<file path="config.mk">
export PLATFORM = ihp-sg13g2
export DESIGN_NAME = bundle_fetch_queue_flat
export DESIGN_NICKNAME = d
export VERILOG_FILES = /design/src/rtl/bundle_fetch_queue_if.sv /design/src/rtl/bundle_fetch_queue.sv /design/src/flat_wrapper.sv
export SDC_FILE = /design/constraint.sdc
export NUM_CORES = 1
export LEC_CHECK = 0
export ABC_AREA = 1
export BUFFER_PORTS_ARGS = -buffer_cell sg13g2_buf_2
export CAP_MARGIN = 25
export CORE_UTILIZATION = 55
export CTS_CLUSTER_SIZE = 6
export DETAILED_ROUTE_END_ITERATION = 6
export PLACE_DENSITY = 0.85
export SYNTH_ARGS = -nofsm -noshare
export SYNTH_HDL_FRONTEND = slang
export SYNTH_SLANG_ARGS = --single-unit
</file>
<file path="constraint.sdc">
create_clock -name clk -period 5.2 [get_ports clk]
set_input_delay 0.78 -clock clk [delete_from_list [all_inputs] [get_ports clk]]
set_output_delay 0.78 -clock clk [all_outputs]
set_load 0.03 [all_outputs]
</file>
<file path="src/rtl/bundle_fetch_queue_if.sv">
// Fetch/issue bus between the fetch queue, instruction memory and the lane decoders.
interface bundle_fetch_queue_if #(
  parameter int unsigned NUM_LANES = 4,
  parameter int unsigned DEPTH     = 4
);
  logic [31:0]                  fetch_pc;
  logic [32*NUM_LANES-1:0]      inst_bundle;
  logic                         stall;
  logic                         branch_taken;
  logic [31:0]                  new_pc;
  logic                         issue_valid;
  logic [32*NUM_LANES-1:0]      issue_bundle;
  logic [31:0]                  issue_pc;
  logic                         squash;
  logic [$clog2(DEPTH+1)-1:0]   occupancy;

  modport master (
    input  fetch_pc, issue_valid, issue_bundle, issue_pc, squash, occupancy,
    output inst_bundle, stall, branch_taken, new_pc
  );

  modport slave (
    output fetch_pc, issue_valid, issue_bundle, issue_pc, squash, occupancy,
    input  inst_bundle, stall, branch_taken, new_pc
  );
endinterface

</file>
<file path="src/rtl/bundle_fetch_queue.sv">
// Sequential VLIW fetch stage: owns the fetch PC and buffers fetched bundles in a
// DEPTH-entry FIFO whose head feeds the lane decoders; flushes on taken branches.
module bundle_fetch_queue #(
  parameter int unsigned NUM_LANES = 4,
  parameter int unsigned DEPTH     = 4,
  parameter logic [31:0] RESET_PC  = '0
) (
  input  logic               clk,
  input  logic               rst,
  bundle_fetch_queue_if.slave bus
);
  localparam int unsigned BW    = 32 * NUM_LANES;
  localparam int unsigned BYTES = 4 * NUM_LANES;
  localparam int unsigned OFS   = $clog2(BYTES);
  localparam int unsigned PW    = $clog2(DEPTH);
  localparam int unsigned OW    = $clog2(DEPTH + 1);
  localparam logic [31:0]   STEP     = 32'(BYTES);
  localparam logic [OW-1:0] FULL_OCC = OW'(DEPTH);

  logic [BW-1:0] entry_bundle_q [DEPTH];
  logic [31:0]   entry_pc_q     [DEPTH];

  logic [PW-1:0] rd_ptr_q, rd_ptr_d;
  logic [PW-1:0] wr_ptr_q, wr_ptr_d;
  logic [OW-1:0] occ_q, occ_d;
  logic [31:0]   fetch_pc_q, fetch_pc_d;
  logic          squash_q, squash_d;

  logic issue_valid;
  logic pop;
  logic push;
  logic wr_en;

  assign issue_valid = (occ_q != '0);
  assign pop         = issue_valid & ~bus.stall;
  // A full queue can still take a new bundle when the head leaves in the same cycle.
  assign push        = (occ_q != FULL_OCC) | pop;
  assign wr_en       = push & ~bus.branch_taken;

  always_comb begin
    rd_ptr_d   = rd_ptr_q;
    wr_ptr_d   = wr_ptr_q;
    occ_d      = occ_q;
    fetch_pc_d = fetch_pc_q;
    squash_d   = 1'b0;
    if (bus.branch_taken) begin
      rd_ptr_d   = '0;
      wr_ptr_d   = '0;
      occ_d      = '0;
      fetch_pc_d = {bus.new_pc[31:OFS], {OFS{1'b0}}};
      squash_d   = 1'b1;
    end else begin
      if (push) begin
        wr_ptr_d   = wr_ptr_q + PW'(1);
        fetch_pc_d = fetch_pc_q + STEP;
      end
      if (pop) begin
        rd_ptr_d = rd_ptr_q + PW'(1);
      end
      if (push && !pop) begin
        occ_d = occ_q + OW'(1);
      end else if (pop && !push) begin
        occ_d = occ_q - OW'(1);
      end
    end
  end

  always_ff @(posedge clk) begin
    if (!rst) begin
      rd_ptr_q   <= '0;
      wr_ptr_q   <= '0;
      occ_q      <= '0;
      fetch_pc_q <= RESET_PC;
      squash_q   <= 1'b0;
    end else begin
      rd_ptr_q   <= rd_ptr_d;
      wr_ptr_q   <= wr_ptr_d;
      occ_q      <= occ_d;
      fetch_pc_q <= fetch_pc_d;
      squash_q   <= squash_d;
    end
  end

  // Storage carries no reset; validity is tracked solely by the pointers and occupancy.
  always_ff @(posedge clk) begin
    if (wr_en) begin
      entry_bundle_q[wr_ptr_q] <= bus.inst_bundle;
      entry_pc_q[wr_ptr_q]     <= fetch_pc_q;
    end
  end

  assign bus.fetch_pc     = fetch_pc_q;
  assign bus.issue_valid  = issue_valid;
  assign bus.issue_bundle = issue_valid ? entry_bundle_q[rd_ptr_q] : {NUM_LANES{32'h0000_0013}};
  assign bus.issue_pc     = issue_valid ? entry_pc_q[rd_ptr_q] : '0;
  assign bus.squash       = squash_q;
  assign bus.occupancy    = occ_q;
endmodule
</file>
<file path="src/flat_wrapper.sv">
// flat-port wrapper written by rule: the top's interface ports become plain ports
module bundle_fetch_queue_flat 
#(
  parameter int unsigned NUM_LANES = 4,
  parameter int unsigned DEPTH     = 4,
  parameter logic [31:0] RESET_PC  = '0
)
  (clk, rst, bus_fetch_pc, bus_issue_valid, bus_issue_bundle, bus_issue_pc, bus_squash, bus_occupancy, bus_inst_bundle, bus_stall, bus_branch_taken, bus_new_pc);
  bundle_fetch_queue_if #(.NUM_LANES(NUM_LANES), .DEPTH(DEPTH)) bus_i ();
  input  logic clk;
  input  logic rst;
  output wire logic [$bits(bus_i.fetch_pc)-1:0] bus_fetch_pc;
  output wire logic [$bits(bus_i.issue_valid)-1:0] bus_issue_valid;
  output wire logic [$bits(bus_i.issue_bundle)-1:0] bus_issue_bundle;
  output wire logic [$bits(bus_i.issue_pc)-1:0] bus_issue_pc;
  output wire logic [$bits(bus_i.squash)-1:0] bus_squash;
  output wire logic [$bits(bus_i.occupancy)-1:0] bus_occupancy;
  input wire logic [$bits(bus_i.inst_bundle)-1:0] bus_inst_bundle;
  input wire logic [$bits(bus_i.stall)-1:0] bus_stall;
  input wire logic [$bits(bus_i.branch_taken)-1:0] bus_branch_taken;
  input wire logic [$bits(bus_i.new_pc)-1:0] bus_new_pc;
  assign bus_fetch_pc = bus_i.fetch_pc;
  assign bus_issue_valid = bus_i.issue_valid;
  assign bus_issue_bundle = bus_i.issue_bundle;
  assign bus_issue_pc = bus_i.issue_pc;
  assign bus_squash = bus_i.squash;
  assign bus_occupancy = bus_i.occupancy;
  assign bus_i.inst_bundle = bus_inst_bundle;
  assign bus_i.stall = bus_stall;
  assign bus_i.branch_taken = bus_branch_taken;
  assign bus_i.new_pc = bus_new_pc;
  bundle_fetch_queue #(.NUM_LANES(NUM_LANES), .DEPTH(DEPTH), .RESET_PC(RESET_PC)) u_core (.clk(clk), .rst(rst), .bus(bus_i));
endmodule
</file>
-- Word-level counts from Yosys, hierarchy flattened
Memory sizes are Yosys's and may differ from the RTL's. A register that Yosys moved wholly into a read port is not among the register bits.
Cells that the tools add are included.
- input bits: 164
- memories kept: 2
- bits in writable memories: 640
- output and inout port bits: 197
- flip-flop bits (word level): 40
- muxes and demuxes: 13
- add/sub/neg operators: 5
- bitwise gates (word level): 6
- eq/ne operators: 1
- reductions and logical operators: 8
- memory list (name ; depth ; bits a word ; read ports ; clocked after memory_dff ; write ports ; line ; RTL):
    u_core.entry_bundle_q ; 4 ; 128 ; 1 ; 1 ; 1 ; bundle_fetch_queue.sv:20 ; logic [BW-1:0] entry_bundle_q [DEPTH];
    u_core.entry_pc_q ; 4 ; 32 ; 1 ; 1 ; 1 ; bundle_fetch_queue.sv:21 ; logic [31:0] entry_pc_q [DEPTH];
- operators by type and width (operator ; number):
    $mux W128 ; 1
    $mux W32 ; 3
    $add A32 B5 Y32 const B ; 1
    $mux W2 ; 4
    $mux W3 ; 2
    $add A2 B1 Y2 const B ; 2
    $reduce_bool A2 Y1 ; 2
    $add A3 B1 Y3 const B ; 1
    $mux W1 ; 3
    $ne A3 B3 Y1 const B ; 1
    $not A1 Y1 ; 3
    $reduce_bool A3 Y1 ; 1
    $sub A3 B1 Y3 const B ; 1
    $and A1 B1 Y1 ; 2
    $logic_and A1 B1 Y1 ; 2
    $logic_not A1 Y1 ; 2
    $reduce_or A2 Y1 ; 1
    $or A1 B1 Y1 ; 1

-- Logic depth before layout (Yosys ltp)
Gate-level depths: netlist of the first run.
- depth in word-level cells: 7
- gate-level depth with buffers: 19
- gate-level depth less buffers: 14

-- Worst setup path after synthesis of the first run
No wires, ideal clock.
- kind: reg2reg
- start point: register u_core.fetch_pc_q[4], in the netlist u_core.bus.fetch_pc[4]
- end point: register u_core.fetch_pc_q[31], in the netlist u_core.bus.fetch_pc[31]
- setup time: 0.125 ns
- data required time: 5.075 ns
- setup slack: 3.042 ns
- cell stages (with the launch flop): 20
- data arrival time: 2.033 ns
- path buffers: 5
- path through: dfrbpq_1 buf_16 nand2_2 nor3_2 nand4_1 buf_4 nor3_2 nand4_1 buf_4 nor3_2 nand4_1 buf_4 nor3_2 nand4_1 buf_4 nor3_2 nand2_2 nand2_1 nand3_1 a21oi_2
- word-level cells in the longest chain between the ends: 3
- ends and longest elaborated chain (what ; line ; RTL):
    start, declared ; bundle_fetch_queue.sv:26 ; logic [31:0] fetch_pc_q, fetch_pc_d;
    start signal, assigned ; bundle_fetch_queue.sv:79 ; fetch_pc_q <= fetch_pc_d;
    $add A32 B5 Y32 ; bundle_fetch_queue.sv:55 ; fetch_pc_d = fetch_pc_q + STEP;
    $mux W32 ; bundle_fetch_queue.sv:53 ; if (push) begin
    $mux W32 ; bundle_fetch_queue.sv:46 ; if (bus.branch_taken) begin
Every way passes these cells. The select of a mux whose other input is x is not followed.
A chain may end at the register's enable or synchronous reset.

-- Worst setup path after layout of the first run
- start point: register u_core.occ_q[0], in the netlist u_core.bus.occupancy[0]
- end point: output port bus_issue_bundle[27]
- word-level cells in the longest chain between the ends: 2
- ends and longest elaborated chain (what ; line ; RTL):
    start, declared ; bundle_fetch_queue.sv:25 ; logic [OW-1:0] occ_q, occ_d;
    start signal, assigned ; bundle_fetch_queue.sv:72 ; occ_q <= '0;
    start signal, assigned ; bundle_fetch_queue.sv:78 ; occ_q <= occ_d;
    $reduce_bool A3 Y1 ; bundle_fetch_queue.sv:34 ; assign issue_valid = (occ_q != '0);
    $mux W128 ; bundle_fetch_queue.sv:94 ; assign bus.issue_bundle = issue_valid ? entry_bundle_q[rd_ptr_q] : {NUM_LANES{32'h0000_0013}};
    end, declared ; flat_wrapper.sv:14 ; output wire logic [$bits(bus_i.issue_bundle)-1:0] bus_issue_bundle;
Every way passes these cells.

==> out/qor_table.md, run 1 <==
| Group | Quantity | This run |
|---|---|---|
| status | Violations in the final reports | fanout limit |
| power and ir drop | Fraction of power consumed by sequential logic | 56.1% |
| grt | Metal3 demand-to-capacity share in global routing | 19.8% |
| power and ir drop | Combinational share of power | 8.0% |
| setup path | WP buf/inv | 6 |
| synthesis | Number of standard cells after synthesis | 3639 |
| timing | Worst Slack Setup Final | 1.95 ns |
| setup path | Critical path startpoint | u_core.bus.occupancy[0]$_SDFFE_PP0P_ |
| setup path | Slowest CP cell | sg13g2_nand2_1 |
| timing | Hold Vio Cnt, Final | 0 |
| finish | Most frequent cells in the layout | sg13g2_o21ai_1 (801), sg13g2_dfrbpq_1 (662), sg13g2_tiehi (662), sg13g2_nand2_1 (651), sg13g2_buf_1 (387) |
| setup path | Type of the setup path with the least slack | register to output pin |
| die | Core region area | 0.102 mm2 |
| setup path | Most frequent cell on the critical path | sg13g2_buf_1 |
| drt | Via density per instance | 5.49 |
| synthesis | Mapped Area | 0.0568 mm2 |
| clock network | TritonCTS clock tree | done |
| setup path | Crit path arrival time | 2.47 ns |
| clock network | Number of levels in the clock H-tree | 4 |
| setup path | Largest stage delay on the critical path | 0.35 ns |
| setup path | Reg2reg start | u_core.bus.fetch_pc[6]$_SDFFE_PN0P_ |
| power and ir drop | Maximum vdd ir drop | 7.24 mV |
| synthesis | Seq/Total Area, Yosys | 57.1% |
| grt | Metal2 global-route usage | 27.0% |
| die | Initial standard-cell utilization of the core | 55.7% |
| grt | Number of global-route vias before repair | 27200 |
| power and ir drop | Leakage power figure | 2400 nW |
| place | PortBufs | 348 |
| run | Reported max-cap violation count | 0 |
| clock network | CTS hold repair buffers | 0 |
| finish | Number of fill cells | 4698 |
| timing | Transition time at the pin with the least slew margin | 0.531 ns |
| grt | Global-route wire length before repair | 179000 um |
| finish | Relative area change from synthesis to final layout | 25.3% |
| die | Width of the chip | 356 um |
| grt | Aggregate global routing overflow | 0 |
| drt | Final wirelength | 115000 um |
| clock network | TritonCTS Sinks | 662 |
| die | Height of the die | 356 um |
| timing | Crit share post-route | 62.5% |
| setup path | Endpoint of the worst register-to-register path | u_core.bus.fetch_pc[30]$_SDFFE_PN0P_ |
| power and ir drop | Proportion of power drawn by the clock network | 35.9% |
| place | Total instance count after detailed placement | 4741 |
| setup path | Levels on crit path | 9 |
| timing | Worst clock skew on the final layout | 0.00802 ns |
| timing | Hold_ws | 0.283 ns |
| grt | GRT Metal4 Usage | 0.113% |
| setup path | Capture point of the critical path | bus_issue_bundle[27] |
| clock network | Number of gates given a new drive strength after cts | 0 |
| clock network | Number of buffers created by CTS | 128 |
| setup path | Required @ worst endpoint | 4.42 ns |
| finish | Antenna fix cells | 0 |
| finish | Post-layout utilization of the core | 69.8% |
| timing | Sum of negative setup slack | 0 ns |
| drt | Number of remaining DRC errors | 0 |
| power and ir drop | Total power density per cell area | 205 mW/mm2 |
| setup path | Critical Path, Cell by Cell | nor2_1 -> nand2_1 -> inv_1 -> buf_1 -> buf_1 -> buf_1 -> buf_1 -> a21oi_1 -> buf_2 |
| clock network | Number of setup buffers added after CTS | 0 |
| grt | GRT Overall Usage | 11.6% |
| power and ir drop | Switching Power | 0.00260 W |
| finish | Proportion of layout cells with a drive suffix above 1 | 10.2% |
| finish | Number of nets in the layout | 5035 |
| finish | Storage element area | 0.0324 mm2 |
| finish | Total area of multi-input combinational cells | 0.0202 mm2 |
| drt | Detail-routed net length per standard cell | 23.5 um |
| finish | Leading cell type in the layout, fill and taps excluded | sg13g2_o21ai_1 |
| timing | Final-report max-slew violation count | 0 |
| timing | Time the final worst path needs with I/O delays and setup | 3.25 ns |
| grt | Initial antenna violation count | 0 |
| drt | Total via count in the routed design | 26700 |
| timing | Tightest slew margin relative to the limit | 78.8% |
| setup path | Reg-to-reg setup timing slack | 2.32 ns |
| die | Die area | 0.127 mm2 |
| setup path | Number of cells traversed by the worst register-to-register path | 14 |
| place | Total half-perimeter wirelength after legalization and detailed placement | 86800 um |
| power and ir drop | Switch share | 17.8% |
| finish | Final cell count without fillers | 4871 |
| die | Count of inserted tapcells | 0 |
| synthesis | Netlist cell types | 29 |
| drt | Violation count after the first detailed-routing iteration | 1299 |
| clock network | CTS Root Buffer Type | sg13g2_buf_16 |
| clock network | Clock transition time at the flip-flop clock pins of the worst setup and hold paths | 0.02 ns |
| drt | Post-detailed-route count of antenna-violating nets | 0 |
| synthesis | Synthesized flop and latch total | 662 |
| setup path | Kind of start point of the critical path | register |
| timing | Number of max-fanout violations in the final report | 1 |
| timing | Maximum frequency from static timing analysis | 308 MHz |
| setup path | Nature of the critical path endpoint | output pin |
| setup path | Family with the most delay on the worst path | buffers and inverters |
| status | Outcome | complete, but fails checks |
| place | Post-placement worst setup slack | 2.20 ns |
| die | Placement Rows | 84 |
| power and ir drop | Cell Int Power | 0.0120 W |
| timing | Unrepaired setup endpoints after global routing | no |
| timing | Setup Viol. Count Final | 0 |
| grt | GRT Max-Usage Layer | Metal2 |
| drt | Iteration count of the initial detailed-routing pass | 5 |
| synthesis | Synthesized area per cell | 15.6 um2 |
| worst hold path | Min-Delay Path Class | register to register |
| die | Top-Level Pins | 361 |
| grt | Maximum number of pins on one net before global-route repair | 17 |
| clock network | Clock insertion delay at the later pin of the skew report | 0.35 ns |
| synthesis | Total number of yosys warnings | 1 |
| setup path | Critical Path Fanout Max | 8 |
| place | GPL Wtd Cong | 0.578 |
| clock network | Max clock buf depth | 3 |
[worst min path at each step]
| stage | start | end | slack (ns) | depth (start not counted) |
|---|---|---|---|---|
| 4_1_cts | u_core.entry_bundle_q[1][7]$_DFFE_PP_ | u_core.entry_bundle_q[1][7]$_DFFE_PP_ | 0.29 | 2 |
| 2_1_floorplan | u_core.entry_bundle_q[0][101]$_DFFE_PP_ | u_core.entry_bundle_q[0][101]$_DFFE_PP_ | 0.27 | 2 |
| 5_1_grt | u_core.entry_bundle_q[1][0]$_DFFE_PP_ | u_core.entry_bundle_q[1][0]$_DFFE_PP_ | 0.30 | 2 |
| 3_5_place_dp | u_core.entry_bundle_q[1][46]$_DFFE_PP_ | u_core.entry_bundle_q[1][46]$_DFFE_PP_ | 0.28 | 2 |
| 3_3_place_gp | u_core.entry_bundle_q[1][45]$_DFFE_PP_ | u_core.entry_bundle_q[1][45]$_DFFE_PP_ | 0.27 | 2 |
| 6_report | u_core.entry_pc_q[1][17]$_DFFE_PP_ | u_core.entry_pc_q[1][17]$_DFFE_PP_ | 0.28 | 2 |
[registers in the layout, indices dropped and copies added (netlist names), named ones only]
| register | flops |
|---|---|
| u_core.bus.fetch_pc | 28 |
| u_core.bus.occupancy | 3 |
| u_core.bus.squash | 1 |
| u_core.entry_bundle_q | 512 |
| u_core.entry_pc_q | 112 |
| u_core.rd_ptr_q | 2 |
| u_core.wr_ptr_q | 2 |
[worst min-delay path: stages (launching register included)]
cell and delay, ns:
sg13g2_dfrbpq_1 0.17, sg13g2_nand2_1 0.04, sg13g2_o21ai_1 0.04
[metal layers]
layer,wire (um),vias up
Metal2,58000,12000
Metal3,53600,506
Metal4,2920,2
Metal1,-,14300
Metal5,3,-
[final cells by class]
type                    count  share of cell area (%)
repair buffers            739                    8.44
clock buffers             129                    8.22
inverters                 329                    2.53
multi-input cells        2341                    28.4
flip-flops and latches    662                    45.6
tie cells                 670                    6.83
clock inverters             1                  0.0153
[synth_stat cells]
cell type,n,area share [%]
sg13g2_dfrbpq_1,662,57
sg13g2_a21o_1,12,0.27
sg13g2_xor2_1,1,0.026
sg13g2_a22oi_1,27,0.52
sg13g2_nand2_2,3,0.057
sg13g2_a21oi_2,2,0.051
sg13g2_nand2_1,651,8.3
sg13g2_nand3_1,171,2.7
sg13g2_nor2b_1,2,0.032
sg13g2_buf_1,287,3.7
sg13g2_inv_2,7,0.089
sg13g2_nand3b_1,3,0.067
sg13g2_nor3_1,5,0.080
sg13g2_a221oi_1,1,0.026
sg13g2_nor3_2,5,0.14
sg13g2_inv_1,322,3.1
sg13g2_buf_16,1,0.080
sg13g2_a21oi_1,344,5.5
sg13g2_nand2b_1,290,4.6
sg13g2_o21ai_1,801,13
sg13g2_tiehi,1,0.013
sg13g2_buf_2,9,0.14
sg13g2_nor2_1,14,0.18
sg13g2_buf_4,7,0.18
sg13g2_buf_8,1,0.042
sg13g2_xnor2_1,4,0.10
sg13g2_and3_1,1,0.022
sg13g2_tielo,1,0.013
sg13g2_nand4_1,4,0.077
[cell families (layout without fill, tap and decap cells)]
family / after synthesis / in the layout / share of synthesized area, %
other cells: 2 / 670 / 0.0255
buf+inv: 634 / 1198 / 7.28
simple gates: 1149 / 1149 / 16.3
compound gates: 1187 / 1187 / 19.1
xor+xnor: 5 / 5 / 0.128
flops: 662 / 662 / 57.1
[power groups by stage]
stage	logic (W)	clock network (W)	registers (W)
2_1_floorplan	0.000827	0	0.00813
3_3_place_gp	0.00109	0	0.00818
3_5_place_dp	0.00113	0	0.00821
4_1_cts	0.00115	0.00527	0.00817
5_1_grt	0.00131	0.00545	0.00822
6_report	0.00116	0.00523	0.00817
[metrics by stage]
step,total power [W],cell area (um2)
after floorplan,0.00896,61700
after global placement,0.00927,65300
after detailed placement,0.00934,65300
after CTS,0.0146,71200
after global routing,0.0150,71200
final,0.0146,71200
(Power assumes the default switching activity.)
==> run 2: changes to the inputs <==
--- a/config.mk
+++ b/config.mk
@@ -5,7 +5,7 @@
 export SDC_FILE = /design/constraint.sdc
 export NUM_CORES = 1
 export LEC_CHECK = 0
-export ABC_AREA = 1
+export ABC_AREA = 0
 export BUFFER_PORTS_ARGS = -buffer_cell sg13g2_buf_2
 export CAP_MARGIN = 25
 export CORE_UTILIZATION = 55
==> constraint.sdc (replaced) <==
create_clock -name clk -period 3.1 [get_ports clk]
set_input_delay 0.465 -clock clk [delete_from_list [all_inputs] [get_ports clk]]
set_output_delay 0.465 -clock clk [all_outputs]
set_load 0.03 [all_outputs]
==> run 2 against run 1 <==
  * The run still ends with fanout limit unresolved
  * Core utilization decreased by 2.4 points
  * First-iteration DRC count decreased by 42%
  * Clock skew about the same
  * Via count decreased by 31%
  * Register-to-register slack got worse by 1.2 ns
  * Cell count decreased by 35%
  * Non-clock buffer count decreased by 156
  * Sequential share of layout area increased by 1.6 points
  * Worst setup slack got worse by 1.4 ns
  * Routed wire length decreased by 7.7%
==> out/qor_table.md, run 2 <==
| Group | Quantity | This run |
|---|---|---|
| setup path | Endpoint of the worst register-to-register path | u_core.entry_bundle_q[3][59]$_DFFE_PP_ |
| finish | Number of fill cells | 4161 |
| grt | GRT Overall Usage | 10.7% |
| die | Width of the chip | 357 um |
| synthesis | Most repeated cell in the gate-level netlist after synthesis | sg13g2_dfrbpq_1 |
| synthesis | Ranking of synthesized cells by area | sg13g2_dfrbpq_1 (57%), sg13g2_mux2_1 (20%), sg13g2_mux4_1 (10%), sg13g2_buf_16 (3.3%), sg13g2_nor2b_1 (2.3%) |
| clock network | Clock insertion delay at the later pin of the skew report | 0.35 ns |
| worst hold path | Startpoint of the worst hold path | bus_new_pc[28] |
| power and ir drop | Total power density per cell area | 364 mW/mm2 |
| synthesis | Seq/Total Area, Yosys | 57.0% |
| timing | Number of max-fanout violations in the final report | 1 |
| setup path | Number of cells traversed by the worst register-to-register path | 8 |
| die | Top-Level Pins | 361 |
| status | Violations in the final reports | fanout limit |
| timing | Worst clock skew on the final layout | 0.00838 ns |
| drt | Via density per instance | 5.80 |
| clock network | Max clock buf depth | 3 |
| finish | Proportion of layout cells with a drive suffix above 1 | 16.1% |
| die | Count of inserted tapcells | 0 |
| clock network | Number of gates given a new drive strength after cts | 0 |
| drt | Wl on Metal2 | 56100 um |
| drt | Metal3 WL | 48700 um |
| finish | Top reg by flops | u_core.entry_bundle_q |
| grt | Maximum number of pins on one net before global-route repair | 17 |
| drt | Violation count after the first detailed-routing iteration | 751 |
| grt | Initial antenna violation count | 0 |
| synthesis | Leading register cell type out of synthesis | sg13g2_dfrbpq_1 |
| synthesis | Most used standard cells in the synthesized netlist | sg13g2_dfrbpq_1 (662), sg13g2_mux2_1 (624), sg13g2_mux4_1 (156) |
| synthesis | Synthesized flop and latch total | 662 |
| power and ir drop | Final total power | 0.0250 W |
| timing | Crit share post-route | 83.6% |
| grt | Global-route wire length before repair | 159000 um |
| worst hold path | Depth of the worst hold-timing path | 3 |
| grt | Aggregate global routing overflow | 0 |
| place | PortBufs | 348 |
| synthesis | Synthesized area per cell | 28.7 um2 |
| timing | Worst Slack Setup Final | 0.507 ns |
| timing | Unrepaired setup endpoints after global routing | no |
| clock network | CTS hold repair buffers | 0 |
| setup path | Kind of start point of the critical path | register |
| clock network | Clock transition time at the flip-flop clock pins of the worst setup and hold paths | 0.02 ns |
| finish | Max FFs per register | 512 |
| timing | Tightest slew margin relative to the limit | 64.8% |
| clock network | TritonCTS clock tree | done |
| timing | Hold Vio Cnt, Final | 0 |
| setup path | Type of the setup path with the least slack | register to output pin |
| drt | Detail-routed net length per standard cell | 33.3 um |
| synthesis | Mapped Area | 0.0569 mm2 |
| setup path | Nature of the critical path endpoint | output pin |
| timing | Time the final worst path needs with I/O delays and setup | 2.59 ns |
| grt | Number of global-route vias before repair | 20700 |
| drt | Wire length on Metal4 | 979 um |
| worst hold path | Worst-case hold path end point | u_core.bus.fetch_pc[28]$_SDFFE_PN0P_ |
| clock network | CTS Root Buffer Type | sg13g2_buf_16 |
| die | Die area | 0.127 mm2 |
| synthesis | Netlist cell types | 36 |
| finish | Most frequent cells in the layout | sg13g2_dfrbpq_1 (662), sg13g2_tiehi (662), sg13g2_mux2_1 (624), sg13g2_buf_2 (366), sg13g2_buf_1 (209) |
| place | Total half-perimeter wirelength after legalization and detailed placement | 79300 um |
| timing | Setup Viol. Count Final | 0 |
| setup path | Reg-to-reg setup timing slack | 1.07 ns |
| die | Height of the die | 357 um |
| drt | Total via count in the routed design | 18400 |
| power and ir drop | Leakage power figure | 2660 nW |
| status | Outcome | complete, but fails checks |
| clock network | TritonCTS Sinks | 662 |
| timing | Sum of negative setup slack | 0 ns |
| synthesis | Cell accounting for the most synthesized area | sg13g2_dfrbpq_1 |
| clock network | Number of levels in the clock H-tree | 4 |
| timing | Transition time at the pin with the least slew margin | 0.882 ns |
| timing | Maximum frequency from static timing analysis | 386 MHz |
| die | Initial standard-cell utilization of the core | 55.8% |
| timing | Final-report max-slew violation count | 0 |
| setup path | Reg2reg start | u_core.bus.occupancy[0]$_SDFFE_PP0P_ |
| power and ir drop | Maximum vdd ir drop | 5.51 mV |
| drt | Number of remaining DRC errors | 0 |
| finish | Antenna fix cells | 0 |
| die | Core region area | 0.102 mm2 |
| worst hold path | Min-Delay Path Class | input pin to register |
| clock network | Number of setup buffers added after CTS | 0 |
| setup path | Crit path arrival time | 2.13 ns |
| place | Post-placement worst setup slack | 0.696 ns |
| synthesis | Total number of yosys warnings | 1 |
| synthesis | Number of standard cells after synthesis | 1985 |
| setup path | Critical Path Fanout Max | 8 |
| die | Placement Rows | 84 |
| finish | Relative area change from synthesis to final layout | 20.9% |
| clock network | Number of buffers created by CTS | 128 |
| place | GPL Wtd Cong | 0.562 |
| run | Reported max-cap violation count | 0 |
| drt | Final wirelength | 106000 um |
| drt | Iteration count of the initial detailed-routing pass | 4 |
| synthesis | Portion of synthesized cell area occupied by the leading cell type | 57.0% |
| finish | Number of nets in the layout | 3341 |
| setup path | Required @ worst endpoint | 2.63 ns |
| drt | Post-detailed-route count of antenna-violating nets | 0 |
[run 2: worst max path at each step]
stage	from	depth (start not counted)	to
after global placement	u_core.bus.occupancy[0]$_SDFFE_PP0P_	6	bus_issue_bundle[64]
after global routing	u_core.bus.occupancy[2]$_SDFFE_PP0P_	6	bus_issue_bundle[64]
after detailed placement	bus_stall	8	u_core.entry_bundle_q[1][22]$_DFFE_PP_
after floorplan	register	5	bus_issue_bundle[101]
after CTS	u_core.bus.occupancy[0]$_SDFFE_PP0P_	6	bus_issue_bundle[64]
final	u_core.bus.occupancy[0]$_SDFFE_PP0P_	6	bus_issue_bundle[64]
[run 2: worst max-delay path: stages, from the launching register on]
cell and delay (ns):
sg13g2_dfrbpq_1 0.23, sg13g2_nor3_1 0.71, sg13g2_buf_4 0.31, sg13g2_buf_4 0.13, sg13g2_buf_1 0.16, sg13g2_or2_1 0.12, sg13g2_buf_2 0.12
[run 2: cell families (layout without fill, tap and decap cells)]
kind of cell	Yosys count	in the layout	synth area share, %
and+or+nand+nor	258	258	4.23
AOI/OAI and AO/OA	55	55	0.899
DFF	662	662	57.0
xor gates and xnor gates	27	27	0.689
buffers and inverters	201	725	6.80
muxes	780	780	30.3
other	2	670	0.0255
[run 2: where the power goes]
group | total [W] | switching (W) | internal [W]
sequential | 0.0141 | 0.000573 | 0.0135
combinational | 0.00221 | 0.000897 | 0.00132
clock | 0.00876 | 0.00273 | 0.00602
total | 0.0250 | 0.00420 | 0.0208
[run 2: stage by stage]
stage,cells,hold slack [ns],instance area [um2],utilization [%]
detailed placement,3047,0.309,62900,61.7
global route,3177,0.202,68800,67.5
CTS,3177,0.203,68800,67.5
floorplan,2653,0.299,61700,-
finish,3177,0.274,68800,67.5
global placement,3047,0.308,62900,61.7
[run 2: area by class of cell]
class / instances / area, um2 / area share, %
timing repair buffer: 583 / 4980 / 7.24
clock buffer: 129 / 5850 / 8.51
tie: 670 / 4860 / 7.07
sequential: 662 / 32400 / 47.2
multi-input combinational: 1120 / 20600 / 29.9
inverter: 12 / 65.3 / 0.0950
clock inverter: 1 / 10.9 / 0.0158
[run 2: metal layers]
| metal | global-route usage, % | share of wire (%) | vias to the layer above |
|---|---|---|---|
| Metal5 | 0 | 0.010 | - |
| Metal4 | 0.0465 | 0.93 | 6 |
| Metal3 | 17.9 | 46 | 177 |
| Metal2 | 25.5 | 53 | 8625 |
| Metal1 | - | - | 9624 |
==> run 3: changes to the inputs <==
--- a/config.mk
+++ b/config.mk
@@ -8,10 +8,10 @@
 export ABC_AREA = 0
 export BUFFER_PORTS_ARGS = -buffer_cell sg13g2_buf_2
 export CAP_MARGIN = 25
-export CORE_UTILIZATION = 55
+export CORE_UTILIZATION = 53
 export CTS_CLUSTER_SIZE = 6
 export DETAILED_ROUTE_END_ITERATION = 6
-export PLACE_DENSITY = 0.85
+export PLACE_DENSITY = 0.86
 export SYNTH_ARGS = -nofsm -noshare
 export SYNTH_HDL_FRONTEND = slang
 export SYNTH_SLANG_ARGS = --single-unit
==> constraint.sdc (replaced) <==
create_clock -name clk -period 2.3 [get_ports clk]
set_input_delay 0.345 -clock clk [delete_from_list [all_inputs] [get_ports clk]]
set_output_delay 0.345 -clock clk [all_outputs]
set_load 0.03 [all_outputs]
==> run 3 against run 2 <==
  * Largest power group unchanged
  * Hold slack got worse by 0.11 ns
  * Core utilization decreased by 2.2 points
  * The run still ends with fanout limit unresolved
  * Global-route usage is 0.22 points lower
  * Non-clock buffer count up 15
==> out/qor_table.md, run 3 (synthesis gave the netlist of run 2 again) <==
| Group | Quantity | This run |
|---|---|---|
| drt | Violation count after the first detailed-routing iteration | 887 |
| finish | Top reg by flops | u_core.entry_bundle_q |
| die | Top-Level Pins | 361 |
| finish | Post-layout utilization of the core | 65.2% |
| timing | Setup Viol. Count Final | 0 |
| setup path | Largest stage delay on the critical path | 0.38 ns |
| setup path | Crit path arrival time | 1.75 ns |
| timing | Sum of negative setup slack | 0 ns |
| place | Total instance count after detailed placement | 3059 |
| timing | Unrepaired setup endpoints after global routing | no |
| die | Die area | 0.132 mm2 |
| finish | Relative area change from synthesis to final layout | 22.0% |
| power and ir drop | Total power density per cell area | 487 mW/mm2 |
| drt | Wl on Metal2 | 62000 um |
| finish | Final cell count without fillers | 3192 |
| grt | Aggregate global routing overflow | 0 |
| grt | Number of global-route vias before repair | 20900 |
| timing | Transition time at the pin with the least slew margin | 0.421 ns |
| place | PortBufs | 348 |
| die | Height of the die | 363 um |
| setup path | Slowest CP cell | sg13g2_dfrbpq_1 |
| clock network | TritonCTS Sinks | 662 |
| setup path | Number of cells traversed by the worst register-to-register path | 8 |
| clock network | Number of buffers created by CTS | 128 |
| timing | Number of max-fanout violations in the final report | 1 |
| finish | Max FFs per register | 512 |
| grt | Initial antenna violation count | 0 |
| die | Width of the chip | 363 um |
| drt | Metal3 WL | 43400 um |
| clock network | Max clock buf depth | 3 |
| run | Reported max-cap violation count | 0 |
| worst hold path | Startpoint of the worst hold path | bus_new_pc[27] |
| setup path | Reg2reg start | u_core.bus.occupancy[0]$_SDFFE_PP0P_ |
| place | Total half-perimeter wirelength after legalization and detailed placement | 80700 um |
| grt | Global-route wire length before repair | 162000 um |
| drt | Iteration count of the initial detailed-routing pass | 4 |
| drt | Post-detailed-route count of antenna-violating nets | 0 |
| setup path | Kind of start point of the critical path | register |
| die | Core region area | 0.106 mm2 |
| die | Initial standard-cell utilization of the core | 53.5% |
| die | Placement Rows | 86 |
| finish | Number of nets in the layout | 3356 |
| drt | Via density per instance | 5.92 |
| clock network | Number of levels in the clock H-tree | 4 |
| drt | Number of remaining DRC errors | 0 |
| clock network | TritonCTS clock tree | done |
| worst hold path | Depth of the worst hold-timing path | 3 |
| grt | Maximum number of pins on one net before global-route repair | 17 |
| setup path | Most frequent cell on the critical path | sg13g2_buf_2 |
| setup path | Critical Path Fanout Max | 8 |
| status | Violations in the final reports | fanout limit |
| place | GPL Wtd Cong | 0.544 |
| timing | Hold_ws | 0.165 ns |
| setup path | Type of the setup path with the least slack | register to output pin |
| setup path | Critical Path, Cell by Cell | buf_2 -> buf_1 -> mux4_1 -> nor2b_1 -> buf_2 |
| die | Count of inserted tapcells | 0 |
| setup path | Nature of the critical path endpoint | output pin |
| drt | Total via count in the routed design | 18900 |
| finish | Most frequent cells in the layout | sg13g2_dfrbpq_1 (662), sg13g2_tiehi (662), sg13g2_mux2_1 (624), sg13g2_buf_2 (403), sg13g2_mux4_1 (156) |
| drt | Final wirelength | 107000 um |
| worst hold path | Min-Delay Path Class | input pin to register |
| timing | Worst clock skew on the final layout | 0.0126 ns |
| timing | Maximum frequency from static timing analysis | 478 MHz |
| drt | Detail-routed net length per standard cell | 33.6 um |
| clock network | CTS Root Buffer Type | sg13g2_buf_16 |
| drt | Wire length on Metal4 | 1720 um |
| grt | GRT Overall Usage | 10.5% |
| timing | Final-report max-slew violation count | 0 |
| timing | Tightest slew margin relative to the limit | 83.2% |
| power and ir drop | Leakage power figure | 2930 nW |
| timing | Time the final worst path needs with I/O delays and setup | 2.09 ns |
| clock network | Clock transition time at the flip-flop clock pins of the worst setup and hold paths | 0.02 ns |
| finish | Proportion of layout cells with a drive suffix above 1 | 18.2% |
| finish | Antenna fix cells | 0 |
| timing | Crit share post-route | 90.9% |
| clock network | Clock insertion delay at the later pin of the skew report | 0.35 ns |
| status | Outcome | complete, but fails checks |
| power and ir drop | Maximum vdd ir drop | 10.6 mV |
| setup path | Required @ worst endpoint | 1.96 ns |
| timing | Hold Vio Cnt, Final | 0 |
-- run 3: changes by cell type in the layout (fill, tap and decap cells not counted), sizes merged --
cell | previous run | this run
buf | 712 | 727
-- run 3: metal layers --
layer / vias up / GRT usage [%] / part of all wire, %
Metal3: 249 / 15.5 / 41
Metal5: - / 0 / 0
Metal1: 9665 / - / -
Metal4: 0 / 0.134 / 1.6
Metal2: 8988 / 27.4 / 58
-- run 3: final timing paths --
kind	to	slack, ns
worst min register to register	u_core.entry_pc_q[1][23]$_DFFE_PP_	0.31
worst min-delay path	u_core.bus.fetch_pc[27]$_SDFFE_PN0P_	0.16
worst max register to register	u_core.entry_bundle_q[0][82]$_DFFE_PP_	0.58
worst max-delay path	bus_issue_pc[9]	0.21
-- run 3: repair_timing --
action / 4_1_cts / 5_1_grt
hold buffers: 0 / 0
resized for setup: 0 / 0
endpoints found under the setup margin: 7 / 0
endpoints found under the hold margin: 0 / 0
setup buffers: 3 / 0
-- run 3: stage by stage --
step | total power [W] | setup slack, ns | cell area (um2)
6_report | 0.0338 | 0.210 | 69400
5_1_grt | 0.0346 | 0.00367 | 69400
4_1_cts | 0.0338 | 0.0948 | 69400
3_5_place_dp | 0.0220 | -0.118 | 63500
3_3_place_gp | 0.0218 | 0.0871 | 63500
2_1_floorplan | 0.0211 | 0.903 | 61700
-- run 3: critical path, delay by kind of cell (launching register included) --
kind	cells	cell delay, ns
buf+inv	3	0.66
flops	1	0.38
mux	1	0.18
simple gates	1	0.16
-- run 3: power by group --
group | total, W | switching [W] | internal [W]
clock network | 0.0118 | 0.00370 | 0.00812
registers | 0.0190 | 0.000790 | 0.0182
logic | 0.00300 | 0.00121 | 0.00179
-- run 3: final cells by class --
class                      instances  area (um2)
fill                            4421       37000
sequential                       662       32400
inverter                          12        65.3
timing repair buffer             598        5600
tie                              670        4860
clock buffer                     129        5850
clock inverter                     1        10.9
multi-input combinational       1120       20600
